===== src/rtl/cpu_parameters.sv =====
// Shared CPU-wide parameters and writeback types: datapath width, the
// writeback holding-entry layout and the writeback source selector.
package cpu_parameters;

  localparam int xlen = 32;

  typedef enum logic {
    WB_ALU = 1'b0,
    WB_LSU = 1'b1
  } wb_src_e;

  typedef struct packed {
    logic            valid;
    logic [4:0]      rd;
    logic [xlen-1:0] data;
    logic            target_valid;
    logic [xlen-1:0] target;
  } wb_entry_t;

  // Branch/jump targets are halfword aligned; bit 0 is never a valid PC bit.
  function automatic logic [xlen-1:0] align_pc(input logic [xlen-1:0] pc);
    return {pc[xlen-1:1], 1'b0};
  endfunction

endpackage


===== src/rtl/writeback_if.sv =====
// Bundle of all writeback-stage signals except clock and reset: the two
// result streams in, and the register-file / release / redirect side out.
interface writeback_if #(
  parameter int XLEN  = cpu_parameters::xlen,
  parameter int CNT_W = 64
);

  // Handshake: a source transfers in any cycle where src_valid and src_ok
  // are both 1 at the rising edge; src_ok never depends on src_valid, and
  // a source holding valid=1 with ok=0 simply retries next cycle.
  logic            alu_valid;
  logic [XLEN-1:0] alu_result;
  logic [4:0]      alu_rd;
  logic            alu_target_valid;
  logic [XLEN-1:0] alu_target;
  logic            alu_ok;

  logic            lsu_valid;
  logic [XLEN-1:0] lsu_result;
  logic [4:0]      lsu_rd;
  logic            lsu_ok;

  logic            rf_we;
  logic [4:0]      rf_waddr;
  logic [XLEN-1:0] rf_wdata;

  logic            rel_valid;
  logic [4:0]      rel_rd;

  logic            redirect_valid;
  logic [XLEN-1:0] redirect_pc;
  logic            flush;

  logic [CNT_W-1:0] retired;

  // Producer side: the execution units (or a testbench standing in for them).
  modport master (
    output alu_valid, alu_result, alu_rd, alu_target_valid, alu_target,
    output lsu_valid, lsu_result, lsu_rd,
    input  alu_ok, lsu_ok,
    input  rf_we, rf_waddr, rf_wdata,
    input  rel_valid, rel_rd,
    input  redirect_valid, redirect_pc, flush,
    input  retired
  );

  // Consumer side: the writeback stage itself.
  modport slave (
    input  alu_valid, alu_result, alu_rd, alu_target_valid, alu_target,
    input  lsu_valid, lsu_result, lsu_rd,
    output alu_ok, lsu_ok,
    output rf_we, rf_waddr, rf_wdata,
    output rel_valid, rel_rd,
    output redirect_valid, redirect_pc, flush,
    output retired
  );

endinterface


===== src/rtl/writeback_rr_arbiter2.sv =====
// Two-way round-robin arbiter between the ALU and LSU holding entries.
// Uncontested requests win outright; contested ones go to the source not granted last.
module writeback_rr_arbiter2
  import cpu_parameters::*;
(
  input  logic clk,
  input  logic rst,
  input  logic req_alu,
  input  logic req_lsu,
  output logic grant_alu,
  output logic grant_lsu
);

  wb_src_e last_grant;

  always_comb begin
    grant_alu = 1'b0;
    grant_lsu = 1'b0;
    if (req_alu && req_lsu) begin
      if (last_grant == WB_ALU) begin
        grant_lsu = 1'b1;
      end else begin
        grant_alu = 1'b1;
      end
    end else begin
      grant_alu = req_alu;
      grant_lsu = req_lsu;
    end
  end

  // Every grant, contested or not, moves the priority pointer.
  always_ff @(posedge clk) begin
    if (rst) begin
      last_grant <= WB_ALU;
    end else if (grant_alu) begin
      last_grant <= WB_ALU;
    end else if (grant_lsu) begin
      last_grant <= WB_LSU;
    end
  end

endmodule


===== src/rtl/writeback.sv =====
// Writeback stage: one holding entry per result source, one commit per cycle
// to the register file, scoreboard release, and redirect/flush on taken jumps.
module writeback
  import cpu_parameters::*;
#(
  parameter int XLEN  = xlen,
  parameter int CNT_W = 64
) (
  input  logic         clk,
  input  logic         rst,
  writeback_if.slave   bus
);

  wb_entry_t alu_q;
  wb_entry_t lsu_q;
  wb_entry_t commit_e;

  logic             redirect_valid_q;
  logic             flush_q;
  logic [XLEN-1:0]  redirect_pc_q;
  logic [CNT_W-1:0] retired_q;

  logic blocked;
  logic grant_alu;
  logic grant_lsu;
  logic commit_fire;
  logic take_redirect;
  logic alu_ok_w;
  logic lsu_ok_w;
  logic alu_acc;
  logic lsu_acc;

  // Nothing commits or is accepted during reset or during the flush cycle.
  assign blocked = rst || flush_q;

  writeback_rr_arbiter2 rr_arbiter2 (
    .clk       (clk),
    .rst       (rst),
    .req_alu   (alu_q.valid && !blocked),
    .req_lsu   (lsu_q.valid && !blocked),
    .grant_alu (grant_alu),
    .grant_lsu (grant_lsu)
  );

  // With no grant the mux rests on the ALU entry, which cannot change while
  // nothing is valid, so the write-port data/address stay stable when idle.
  always_comb begin
    commit_e      = grant_lsu ? lsu_q : alu_q;
    commit_fire   = commit_e.valid && !blocked;
    take_redirect = commit_fire && grant_alu && commit_e.target_valid;
    alu_ok_w      = !blocked && (!alu_q.valid || grant_alu);
    lsu_ok_w      = !blocked && (!lsu_q.valid || grant_lsu);
    alu_acc       = bus.alu_valid && alu_ok_w;
    lsu_acc       = bus.lsu_valid && lsu_ok_w;
  end

  assign bus.alu_ok         = alu_ok_w;
  assign bus.lsu_ok         = lsu_ok_w;
  assign bus.rf_we          = commit_fire && (commit_e.rd != 5'd0);
  assign bus.rf_waddr       = commit_e.rd;
  assign bus.rf_wdata       = commit_e.data;
  assign bus.rel_valid      = commit_fire;
  assign bus.rel_rd         = commit_e.rd;
  assign bus.redirect_valid = redirect_valid_q;
  assign bus.redirect_pc    = redirect_pc_q;
  assign bus.flush          = flush_q;
  assign bus.retired        = retired_q;

  // Flush drops everything still held: any entry present then is younger
  // than the jump that redirected, so it must neither write nor release.
  always_ff @(posedge clk) begin
    if (rst) begin
      alu_q <= '0;
      lsu_q <= '0;
    end else if (flush_q) begin
      alu_q.valid <= 1'b0;
      lsu_q.valid <= 1'b0;
    end else begin
      if (alu_acc) begin
        alu_q.valid        <= 1'b1;
        alu_q.rd           <= bus.alu_rd;
        alu_q.data         <= bus.alu_result;
        alu_q.target_valid <= bus.alu_target_valid;
        alu_q.target       <= bus.alu_target;
      end else if (grant_alu) begin
        alu_q.valid <= 1'b0;
      end

      if (lsu_acc) begin
        lsu_q.valid        <= 1'b1;
        lsu_q.rd           <= bus.lsu_rd;
        lsu_q.data         <= bus.lsu_result;
        lsu_q.target_valid <= 1'b0;
        lsu_q.target       <= '0;
      end else if (grant_lsu) begin
        lsu_q.valid <= 1'b0;
      end
    end
  end

  // Redirect and flush are a one-cycle pulse following the jump's commit.
  always_ff @(posedge clk) begin
    if (rst) begin
      redirect_valid_q <= 1'b0;
      flush_q          <= 1'b0;
      redirect_pc_q    <= '0;
    end else begin
      redirect_valid_q <= take_redirect;
      flush_q          <= take_redirect;
      if (take_redirect) begin
        redirect_pc_q <= align_pc(commit_e.target);
      end
    end
  end

  always_ff @(posedge clk) begin
    if (rst) begin
      retired_q <= '0;
    end else if (commit_fire) begin
      retired_q <= retired_q + 1'b1;
    end
  end

endmodule


===== src/flat_wrapper.sv =====
// flat-port wrapper written by rule: the top's interface ports become plain ports
module writeback_flat import cpu_parameters::*;
#(
  parameter int XLEN  = xlen,
  parameter int CNT_W = 64
)
  (clk, rst, bus_alu_valid, bus_alu_result, bus_alu_rd, bus_alu_target_valid, bus_alu_target, bus_lsu_valid, bus_lsu_result, bus_lsu_rd, bus_alu_ok, bus_lsu_ok, bus_rf_we, bus_rf_waddr, bus_rf_wdata, bus_rel_valid, bus_rel_rd, bus_redirect_valid, bus_redirect_pc, bus_flush, bus_retired);
  writeback_if #(.XLEN(XLEN), .CNT_W(CNT_W)) bus_i ();
  input  logic clk;
  input  logic rst;
  input wire logic [$bits(bus_i.alu_valid)-1:0] bus_alu_valid;
  input wire logic [$bits(bus_i.alu_result)-1:0] bus_alu_result;
  input wire logic [$bits(bus_i.alu_rd)-1:0] bus_alu_rd;
  input wire logic [$bits(bus_i.alu_target_valid)-1:0] bus_alu_target_valid;
  input wire logic [$bits(bus_i.alu_target)-1:0] bus_alu_target;
  input wire logic [$bits(bus_i.lsu_valid)-1:0] bus_lsu_valid;
  input wire logic [$bits(bus_i.lsu_result)-1:0] bus_lsu_result;
  input wire logic [$bits(bus_i.lsu_rd)-1:0] bus_lsu_rd;
  output wire logic [$bits(bus_i.alu_ok)-1:0] bus_alu_ok;
  output wire logic [$bits(bus_i.lsu_ok)-1:0] bus_lsu_ok;
  output wire logic [$bits(bus_i.rf_we)-1:0] bus_rf_we;
  output wire logic [$bits(bus_i.rf_waddr)-1:0] bus_rf_waddr;
  output wire logic [$bits(bus_i.rf_wdata)-1:0] bus_rf_wdata;
  output wire logic [$bits(bus_i.rel_valid)-1:0] bus_rel_valid;
  output wire logic [$bits(bus_i.rel_rd)-1:0] bus_rel_rd;
  output wire logic [$bits(bus_i.redirect_valid)-1:0] bus_redirect_valid;
  output wire logic [$bits(bus_i.redirect_pc)-1:0] bus_redirect_pc;
  output wire logic [$bits(bus_i.flush)-1:0] bus_flush;
  output wire logic [$bits(bus_i.retired)-1:0] bus_retired;
  assign bus_i.alu_valid = bus_alu_valid;
  assign bus_i.alu_result = bus_alu_result;
  assign bus_i.alu_rd = bus_alu_rd;
  assign bus_i.alu_target_valid = bus_alu_target_valid;
  assign bus_i.alu_target = bus_alu_target;
  assign bus_i.lsu_valid = bus_lsu_valid;
  assign bus_i.lsu_result = bus_lsu_result;
  assign bus_i.lsu_rd = bus_lsu_rd;
  assign bus_alu_ok = bus_i.alu_ok;
  assign bus_lsu_ok = bus_i.lsu_ok;
  assign bus_rf_we = bus_i.rf_we;
  assign bus_rf_waddr = bus_i.rf_waddr;
  assign bus_rf_wdata = bus_i.rf_wdata;
  assign bus_rel_valid = bus_i.rel_valid;
  assign bus_rel_rd = bus_i.rel_rd;
  assign bus_redirect_valid = bus_i.redirect_valid;
  assign bus_redirect_pc = bus_i.redirect_pc;
  assign bus_flush = bus_i.flush;
  assign bus_retired = bus_i.retired;
  writeback #(.XLEN(XLEN), .CNT_W(CNT_W)) u_core (.clk(clk), .rst(rst), .bus(bus_i));
endmodule

===== config.mk =====
export PLATFORM = asap7
export DESIGN_NAME = writeback_flat
export DESIGN_NICKNAME = d
export VERILOG_FILES = /design/src/rtl/cpu_parameters.sv /design/src/rtl/writeback_if.sv /design/src/rtl/writeback_rr_arbiter2.sv /design/src/rtl/writeback.sv /design/src/flat_wrapper.sv
export SDC_FILE = /design/constraint.sdc
export NUM_CORES = 1
export LEC_CHECK = 0
export BUFFER_PORTS_ARGS = -buffer_cell BUFx2_ASAP7_75t_R
export CAP_MARGIN = 0
export CORE_UTILIZATION = 48
export CORNER = BC
export DETAILED_ROUTE_END_ITERATION = 6
export GPL_TIMING_DRIVEN = 0
export PLACE_DENSITY = 0.76
export RECOVER_POWER = 25
export SKIP_LAST_GASP = 1
export SLEW_MARGIN = 40
export SYNTH_ARGS = -nofsm -noshare
export SYNTH_HDL_FRONTEND = slang
export SYNTH_SLANG_ARGS = --single-unit

===== constraint.sdc =====
# times in ps, capacitances in fF
create_clock -name clk -period 217 [get_ports clk]
set_clock_uncertainty 20 [all_clocks]
set_input_delay 10.85 -clock clk [delete_from_list [all_inputs] [get_ports clk]]
set_output_delay 10.85 -clock clk [all_outputs]
set_load 5 [all_outputs]

==> impl_metrics.ini, run 1 <==
[die]
dieHeight_um = 19.3
rows = 63
initial_core_util = 0.490
core_um2 = 293
die_w_um = 19.3
fp.dieArea_um2 = 372
ios = 255

[global_route]
grt_usage = 0.146
grt_max_degree = 13
grt-ovfl-total = 0
grt_pass1_wl_um = 6900
grt_pass1_vias = 13140

[cells_and_area]
fin_area_um2 = 237
final_nets = 2224
drive_gt1_frac = 0.675
antenna_cells = 0
area_growth_pct = 65.5
fin_util = 0.810
fill_cells = 821

[yosys]
ys_ff_latch = 205
yosysWarnings = 1
ys_types = 33
synth_area_leaders = DFFHQNx1 42%, OA211x2 8.9%, NAND2x1 7.2%, BUFx2 5.6%, OR4x1 4.6%
syn_inst = 1094
syn-num-nets = 1205
synth_top_area_frac = 0.417
syn_avg_cell_area_um2 = 0.131
synth_area_um2 = 143
yosysTopAreaCell = DFFHQNx1
ys_seq_area_frac = 0.417

[routing]
wire_per_inst_um = 2.87
viasPerCell = 7.60
routed_wl_um = 6470
dr_total_vias = 17150
firstDrtPassIters = 6
drt_drc_violations_left = 0
first_iter_violations = 389
drtAntennaViolNets = 0

[critical_path]
timing.rr.end = u_core.bus.retired[37]
required_ps = 186
critical_path_arrival_ps = 273
path_class = reg -> out
crit_start = u_core.alu_q[70]
reg2reg_depth = 9
r2r-start = u_core.alu_q[70]
critPathMaxFanout = 10
endpoint_kind = output pin
r2r_setup_slack_ps = -41
start_kind = flop

[worst_hold_path]
min_to = u_core.alu_q[48]
hold_path_depth = 8
hp-class = in -> reg
min_from = bus_alu_result[15]

[sta]
period_needed_ps = 304
worstMarginPinSlew_ps = 65.1
fin_crit_sh = 1.40
hold_viol = 0
fmax_ghz = 3.29
maxSlewViolCount = 0
rsz0062_at_grt = true
setup_slack_ps = -87.2
slew_headroom = 0.797
setup_viol = 233

[clock_network]
clockRootBuffer = BUFx4
numCtsBuffers = 24
clock_sinks = 205
clockBufferDepth = 3
clk_latency_ps = 74
clkSlewWorstSetupHoldPaths_ps = 14
cts-htree-levels = 1
cts_tree = built

[power_and_ir_drop]
p_leak_uw = 0.163
p_per_area_nw_per_um2 = 16200
vdd_ir_drop_max_uv = 7770

[placed_design]
placed_cell_area_um2 = 167
hpwlAfterDp_um = 2680
io_buffers = 252
gp_congestion = 0.576

[job]
maxCapViolations = 0

[status]
outcome = complete, but fails checks
violations = setup timing
## per-stage QoR
| stage | cells | hold slack, ps | setup slack [ps] | power [uW] | setup TNS [ps] |
|---|---|---|---|---|---|
| floorplan | 1094 | -3.58 | -26.9 | 1920 | -556 |
| global placement | 1472 | 9.86 | -43.9 | 2030 | -2760 |
| detailed placement | 1472 | 10.1 | -45.0 | 2040 | -2918 |
| CTS | 1901 | -40.1 | -71.6 | 3570 | -4443 |
| global route | 2256 | 6.91 | -88.7 | 3880 | -6735 |
| finish | 2256 | 9.13 | -87.2 | 3850 | -6632 |
## worst max-delay path: stages, from the launching register on
cell,delay [ps]
DFFHQNx1,39
BUFx3,17
OR2x2,16
AND4x1,28
BUFx6f,18
BUFx6f,16
AND2x2,18
AOI21x1,8
BUFx2,16
BUFx3,16
## Yosys cell counts, drive strengths merged
| library cell | instances |
|---|---|
| NAND2 | 118 |
| OAI21 | 20 |
| OA21 | 9 |
| AO31 | 6 |
| AND4 | 9 |
| OAI22 | 31 |
| OA211 | 110 |
| OR3 | 49 |
| NOR3 | 9 |
| TIELO | 1 |
| AND5 | 3 |
| AOI211 | 1 |
| XNOR2 | 19 |
| OR4 | 72 |
| OA22 | 1 |
| OA31 | 2 |
| NOR2 | 20 |
| DFFHQN | 205 |
| AOI21 | 41 |
| AND2 | 66 |
| BUF | 115 |
| INV | 111 |
| OA222 | 1 |
| AND3 | 27 |
| OR2 | 20 |
| OR5 | 17 |
| AO21 | 11 |
## what timing repair did
item                       4_1_cts  5_1_grt
resized for setup              183       73
hold buffers                   320      337
pin swaps                       51       46
hold endpoints to repair       131       84
setup buffers                   57       23
setup endpoints to repair      198      234
gates cloned                    11        2
## layout by cell type, fill, tap and decap left out, types with 23 or more instances in the layout
cell / Yosys / routed
AND2x2: 66 / 59
AND3x1: 27 / 27
AOI21x1: 41 / 41
BUFx2: 110 / 927
BUFx3: 3 / 107
BUFx4f: 0 / 23
BUFx6f: 2 / 48
DFFHQNx1: 205 / 191
INVx1: 109 / 108
NAND2x1: 118 / 113
OA211x2: 110 / 110
OAI22x1: 31 / 31
OR3x1: 47 / 42
OR4x1: 65 / 61
## layout make-up
type,count,area [um^2],share of cell area
repair buffers,999,77.8,0.328
multi-input cells,662,72.1,0.304
flip-flops and latches,205,60.0,0.253
plain buffers,109,11.7,0.0491
clock buffers,43,7.16,0.0302
inverters,111,4.99,0.0210
well taps,126,3.67,0.0155
tie cells,1,0.0437,0.000184
## cells by family after synthesis
| logic type | synth area share |
|---|---|
| buf+inv | 0.0938 |
| compound gates | 0.200 |
| simple gates | 0.268 |
| other cells | 0.000305 |
| xor+xnor | 0.0213 |
| flops | 0.417 |
## worst max path at each step
stage / endpoint / slack (ps) / cells past startpoint
final: bus_rf_wdata[11] / -87 / 9
after global routing: bus_rf_wdata[11] / -89 / 9
after CTS: bus_rf_wdata[3] / -72 / 9
after detailed placement: u_core.bus.retired[41] / -45 / 5
after global placement: u_core.bus.retired[29] / -44 / 5
after floorplan: u_core.bus.retired[41] / -27 / 6
## registers in the layout (all words and copies together), names as in the netlist
name,cells
u_core.bus.retired,64
u_core.bus.redirect_valid,1
u_core.bus.redirect_pc,31
u_core.lsu_q,38
u_core.rr_arbiter2.last_grant,1
u_core.alu_q,70
## routing by layer
metal,vias to the layer above,GRT usage,share of wire,wire length [um]
M7,-,0,0.00015,1
M6,2,0,0.00031,2
M5,2,0.0465,0.071,459
M4,413,0.0400,0.16,1000
M3,2214,0.324,0.49,3180
M2,8723,0.295,0.28,1820
M1,5796,-,-,-
## report_power, final
group | internal (uW) | switching, uW | total (uW) | leakage, uW
clock | 848 | 580 | 1430 | 0.00626
sequential | 1500 | 59.4 | 1560 | 0.0341
combinational | 491 | 373 | 864 | 0.123
Note: power is estimated with default switching activity, not from simulation.
==> run 2, diff against run 1 <==
--- a/config.mk
+++ b/config.mk
@@ -7,11 +7,13 @@
 export LEC_CHECK = 0
 export BUFFER_PORTS_ARGS = -buffer_cell BUFx2_ASAP7_75t_R
 export CAP_MARGIN = 0
-export CORE_UTILIZATION = 48
+export CELL_PAD_IN_SITES_DETAIL_PLACEMENT = 0
+export CELL_PAD_IN_SITES_GLOBAL_PLACEMENT = 2
+export CORE_UTILIZATION = 32
 export CORNER = BC
 export DETAILED_ROUTE_END_ITERATION = 6
 export GPL_TIMING_DRIVEN = 0
-export PLACE_DENSITY = 0.76
+export PLACE_DENSITY_LB_ADDON = 0.1
 export RECOVER_POWER = 25
 export SKIP_LAST_GASP = 1
 export SLEW_MARGIN = 40
==> run 2 against run 1 <==
  * The run still ends with setup timing unresolved
  * Combinational power increased by 0.8%
  * Non-clock buffer count is 12 lower
  * Flip-flop and latch count is the same
  * Sequential share of layout area decreased by 0.83 points
==> impl_metrics.ini, run 2 (synthesized netlist as in run 1, its figures left out) <==
[status]
outcome = complete, but fails checks
violations = setup timing

[global_route]
grt_pass1_wl_um = 6760
grt_usage = 0.0999
grt_pass1_vias = 12383
grt_max_degree = 14
grt-ovfl-total = 0

[clock_network]
clockRootBuffer = BUFx4
clockBufferDepth = 3
cts-htree-levels = 1
clock_sinks = 205
cts_tree = built
clk_latency_ps = 76
clkSlewWorstSetupHoldPaths_ps = 11
numCtsBuffers = 26

[cells_and_area]
final_nets = 2214
layout_commonest_cell = BUFx2
mostFrequentLayoutCells = 899 x BUFx2, 190 x DFFHQNx1, 110 x OA211x2
largest_register = u_core.alu_q
fill_cells = 2348
drive_gt1_frac = 0.698
area_growth_pct = 71.1
largest_reg_flops = 70
antenna_cells = 0
fin_util = 0.552

[sta]
hold_slack_ps = 5.87
worstMarginPinSlew_ps = 62.2
fin_setup_tns_ps = -5935
slew_headroom = 0.806
setup_slack_ps = -70.4
period_needed_ps = 287
fmax_ghz = 3.48
hold_viol = 0
setup_viol = 209
rsz0062_at_grt = true
fin_crit_sh = 1.32
maxSlewViolCount = 0

[die]
dieHeight_um = 23.2
ios = 255
fp.dieArea_um2 = 537
initial_core_util = 0.323
rows = 78
core_um2 = 445
die_w_um = 23.2

[power_and_ir_drop]
p_per_area_nw_per_um2 = 15000
p_leak_uw = 0.174
vdd_ir_drop_max_uv = 8510

[routing]
dr_total_vias = 14462
wire_per_inst_um = 2.19
wl_m3_um = 2580
dr_wl_m4_um = 336
highest_layer = M5
m2Wirelength_um = 1910
first_iter_violations = 209
drtAntennaViolNets = 0
viasPerCell = 6.35
firstDrtPassIters = 4
drt_drc_violations_left = 0
routed_wl_um = 5000

[critical_path]
cpMostUsedCell = BUFx6f
path_class = reg -> out
required_ps = 186
crit_chain = OR2x2, AND4x1, BUFx6f, BUFx3, BUFx6f, AND2x2, AOI21x1, BUFx6f
crit_slowest_cell = DFFHQNx1
crit_buf_inv = 4
endpoint_kind = output pin
crit_path_max_incr_delay_ps = 47
cp_top_family = buffers and inverters
critical_path_arrival_ps = 257
critPathMaxFanout = 5
start_kind = flop

[placed_design]
gp_congestion = 0.565
io_buffers = 252
hpwlAfterDp_um = 3210

[job]
maxCapViolations = 0

[worst_hold_path]
hp-class = in -> reg
[run 2: metal layers]
layer / vias up / GRT usage
M2: 7848 / 0.222
M7: - / 0
M6: 0 / 0
M5: 0 / 0.0247
M4: 184 / 0.0242
M1: 5776 / -
M3: 654 / 0.213
[run 2: through the flow]
step	power (uW)	cell area, um^2	std cells	worst slack [ps]
after floorplan	1920	145	1094	-26.9
after detailed placement	2040	167	1502	-48.6
after global placement	2040	167	1502	-48.2
after CTS	3480	210	1942	-77.4
after global routing	3790	245	2276	-82.9
final	3690	245	2276	-70.4
[run 2: area by class of cell]
| cell class | count | area [um^2] | share of cell area |
|---|---|---|---|
| tie cells | 1 | 0.0437 | 0.000178 |
| plain buffers | 80 | 10.5 | 0.0428 |
| inverters | 111 | 5.02 | 0.0204 |
| clock buffers | 45 | 6.43 | 0.0262 |
| repair buffers | 1016 | 82.4 | 0.336 |
| multi-input cells | 662 | 76.5 | 0.312 |
| flip-flops and latches | 205 | 60.0 | 0.244 |
| well taps | 156 | 4.55 | 0.0185 |
[run 2: path summary, 6_finish.rpt]
kind	end	from	cells after the start	slack [ps]
setup / recovery	bus_rf_wdata[28]	u_core.alu_q[70]	8	-70
hold / removal	u_core.bus.retired[55]	rst	7	6
setup reg to reg	u_core.bus.retired[23]	u_core.lsu_q[70]	9	-38
hold reg to reg	u_core.bus.redirect_pc[9]	u_core.bus.redirect_pc[9]	1	16
[run 2: repair_timing]
item | in CTS | in global routing
resized for setup | 185 | 243
endpoints found under the setup margin | 229 | 240
hold buffers | 327 | 327
pin swaps | 54 | 82
cloned | 9 | 11
setup buffers | 62 | 34
hold endpoints to repair | 132 | 83
[run 2: worst register-to-register path, delay by kind of cell (launching register included)]
| kind | cells | stage delay, ps |
|---|---|---|
| XOR/XNOR | 1 | 22 |
| buffers and inverters | 4 | 64 |
| flip-flops | 1 | 48 |
| AND/OR/NAND/NOR | 4 | 92 |
[run 2: power by group]
group,switching [uW],internal [uW]
combinational,336,534
clock,537,720
sequential,60.7,1500
==> run 3, diff against run 2 <==
==> constraint.sdc (replaced) <==
# times in ps, capacitances in fF
create_clock -name clk -period 217 [get_ports clk]
set_clock_uncertainty 20 [all_clocks]
set_input_delay 43.4 -clock clk [delete_from_list [all_inputs] [get_ports clk]]
set_output_delay 43.4 -clock clk [all_outputs]
set_load 5 [all_outputs]
==> run 3 against run 2 <==
  * The run still ends with setup timing unresolved
  * Clock-buffer cell count rose by 2
  * Critical endpoint is now bus_rf_wdata[21]
  * Non-clock buffer count fell by 150
  * Clock power rose by 13%
  * Combinational power fell by 9.6%
  * Critical path type unchanged
==> impl_metrics.ini, run 3 (synthesized netlist as in run 1, its figures left out) <==
[cells_and_area]
regArea_um2 = 60.2
largest_register = u_core.alu_q
area_growth_pct = 69.5
largest_reg_flops = 70
drive_gt1_frac = 0.692
antenna_cells = 0
fill_cells = 2425
layout_commonest_cell = BUFx2
final_nets = 2064
mostFrequentLayoutCells = 542 x BUFx2, 216 x BUFx3, 174 x DFFHQNx1
multi_input_area_um2 = 74.8
fin_util = 0.547

[die]
initial_core_util = 0.323
fp.dieArea_um2 = 537
ios = 255
rows = 78
dieHeight_um = 23.2
die_w_um = 23.2
core_um2 = 445

[global_route]
grt-ovfl-total = 0
grt_pass1_vias = 12974
grt_pass1_wl_um = 7040
grt_usage = 0.103
grt_max_degree = 13

[clock_network]
clockRootBuffer = BUFx4
cts-htree-levels = 1
numCtsBuffers = 26
clockBufferDepth = 3
cts_tree = built
clkSlewWorstSetupHoldPaths_ps = 12
clock_sinks = 205
clk_latency_ps = 74

[critical_path]
endpoint_kind = output pin
crit_start = u_core.alu_q[70]
critPathMaxFanout = 7
required_ps = 154
r2r-start = u_core.alu_q[70]
start_kind = flop
path_class = reg -> out
critical_path_arrival_ps = 260

[placed_design]
place_ws_ps = -50.7
io_buffers = 252
gp_congestion = 0.577
hpwlAfterDp_um = 3180

[power_and_ir_drop]
vdd_ir_drop_max_uv = 9280
p_leak_uw = 0.193
p_per_area_nw_per_um2 = 15500

[sta]
period_needed_ps = 324
setup_slack_ps = -107
hold_slack_ps = 6.38
fmax_ghz = 3.09
worstMarginPinSlew_ps = 62.6
slew_headroom = 0.804
rsz0062_at_grt = true
maxSlewViolCount = 0
setup_viol = 233
hold_viol = 0
fin_setup_tns_ps = -8906
fin_crit_sh = 1.49

[status]
outcome = complete, but fails checks
violations = setup timing

[routing]
routed_wl_um = 4880
drtAntennaViolNets = 0
first_iter_violations = 247
wire_per_inst_um = 2.29
drt_drc_violations_left = 0
dr_total_vias = 13872
viasPerCell = 6.52
firstDrtPassIters = 6

[worst_hold_path]
hp-class = in -> reg
min_from = bus_alu_result[8]

[job]
maxCapViolations = 0
[run 3: cell count changes in the layout (fill, tap and decap cells not counted), sizes merged]
cell | before | now
BUF | 1141 | 993
INV | 111 | 112
[run 3: cell type report]
type	count	area share
Buffer	84	0.0488
Clock inverter	1	0.000300
Tap cell	156	0.0187
Clock buffer	47	0.0306
Timing Repair Buffer	862	0.322
Inverter	111	0.0246
Multi-Input combinational cell	662	0.308
Tie cell	1	0.000180
Sequential cell	205	0.248
[run 3: per-stage QoR]
stage	cells	total power [uW]	cell area, um^2
after global placement	1502	2070	171
after CTS	2012	3710	226
after floorplan	1094	1950	148
final	2129	3760	243
after detailed placement	1502	2070	171
after global routing	2129	3870	243
[run 3: timing repair]
item                                    4_1_cts  5_1_grt
gates resized for setup                     382      240
setup buffers                               122       94
endpoints found under the setup margin      293      325
hold buffers                                326       47
pin swaps                                    62      117
gates cloned                                 17       11
endpoints found under the hold margin       109       47
[run 3: path summary, 6_finish.rpt]
kind	to	slack, ps	depth (start not counted)
max	bus_rf_wdata[21]	-107	9
min	u_core.alu_q[41]	6	5
max reg2reg	u_core.bus.retired[14]	-76	14
min reg2reg	u_core.bus.redirect_pc[1]	14	1
[run 3: routing by layer]
metal / wire length, um / share of wire / track usage / vias to the layer above
M1: - / - / - / 5480
M2: 1860 / 0.38 / 0.223 / 7594
M3: 2520 / 0.52 / 0.227 / 610
M4: 326 / 0.067 / 0.0242 / 188
M5: 173 / 0.035 / 0.0251 / 0
M6: 0 / 0 / 0 / 0
M7: 0 / 0 / 0 / -
[run 3: where the power goes]
part | switching [uW] | internal (uW) | total [uW]
Clock | 563 | 863 | 1430
Sequential | 53.6 | 1500 | 1550
Combinational | 313 | 474 | 787
[run 3: critical path, cell delays in order (launching register included)]
cell and delay, ps:
DFFHQNx1 36, BUFx3 16, OR2x2 15, AND4x1 29
BUFx6f 19, BUFx6f 15, BUFx6f 14, AND2x4 14
AOI21x1 7, BUFx6f 16
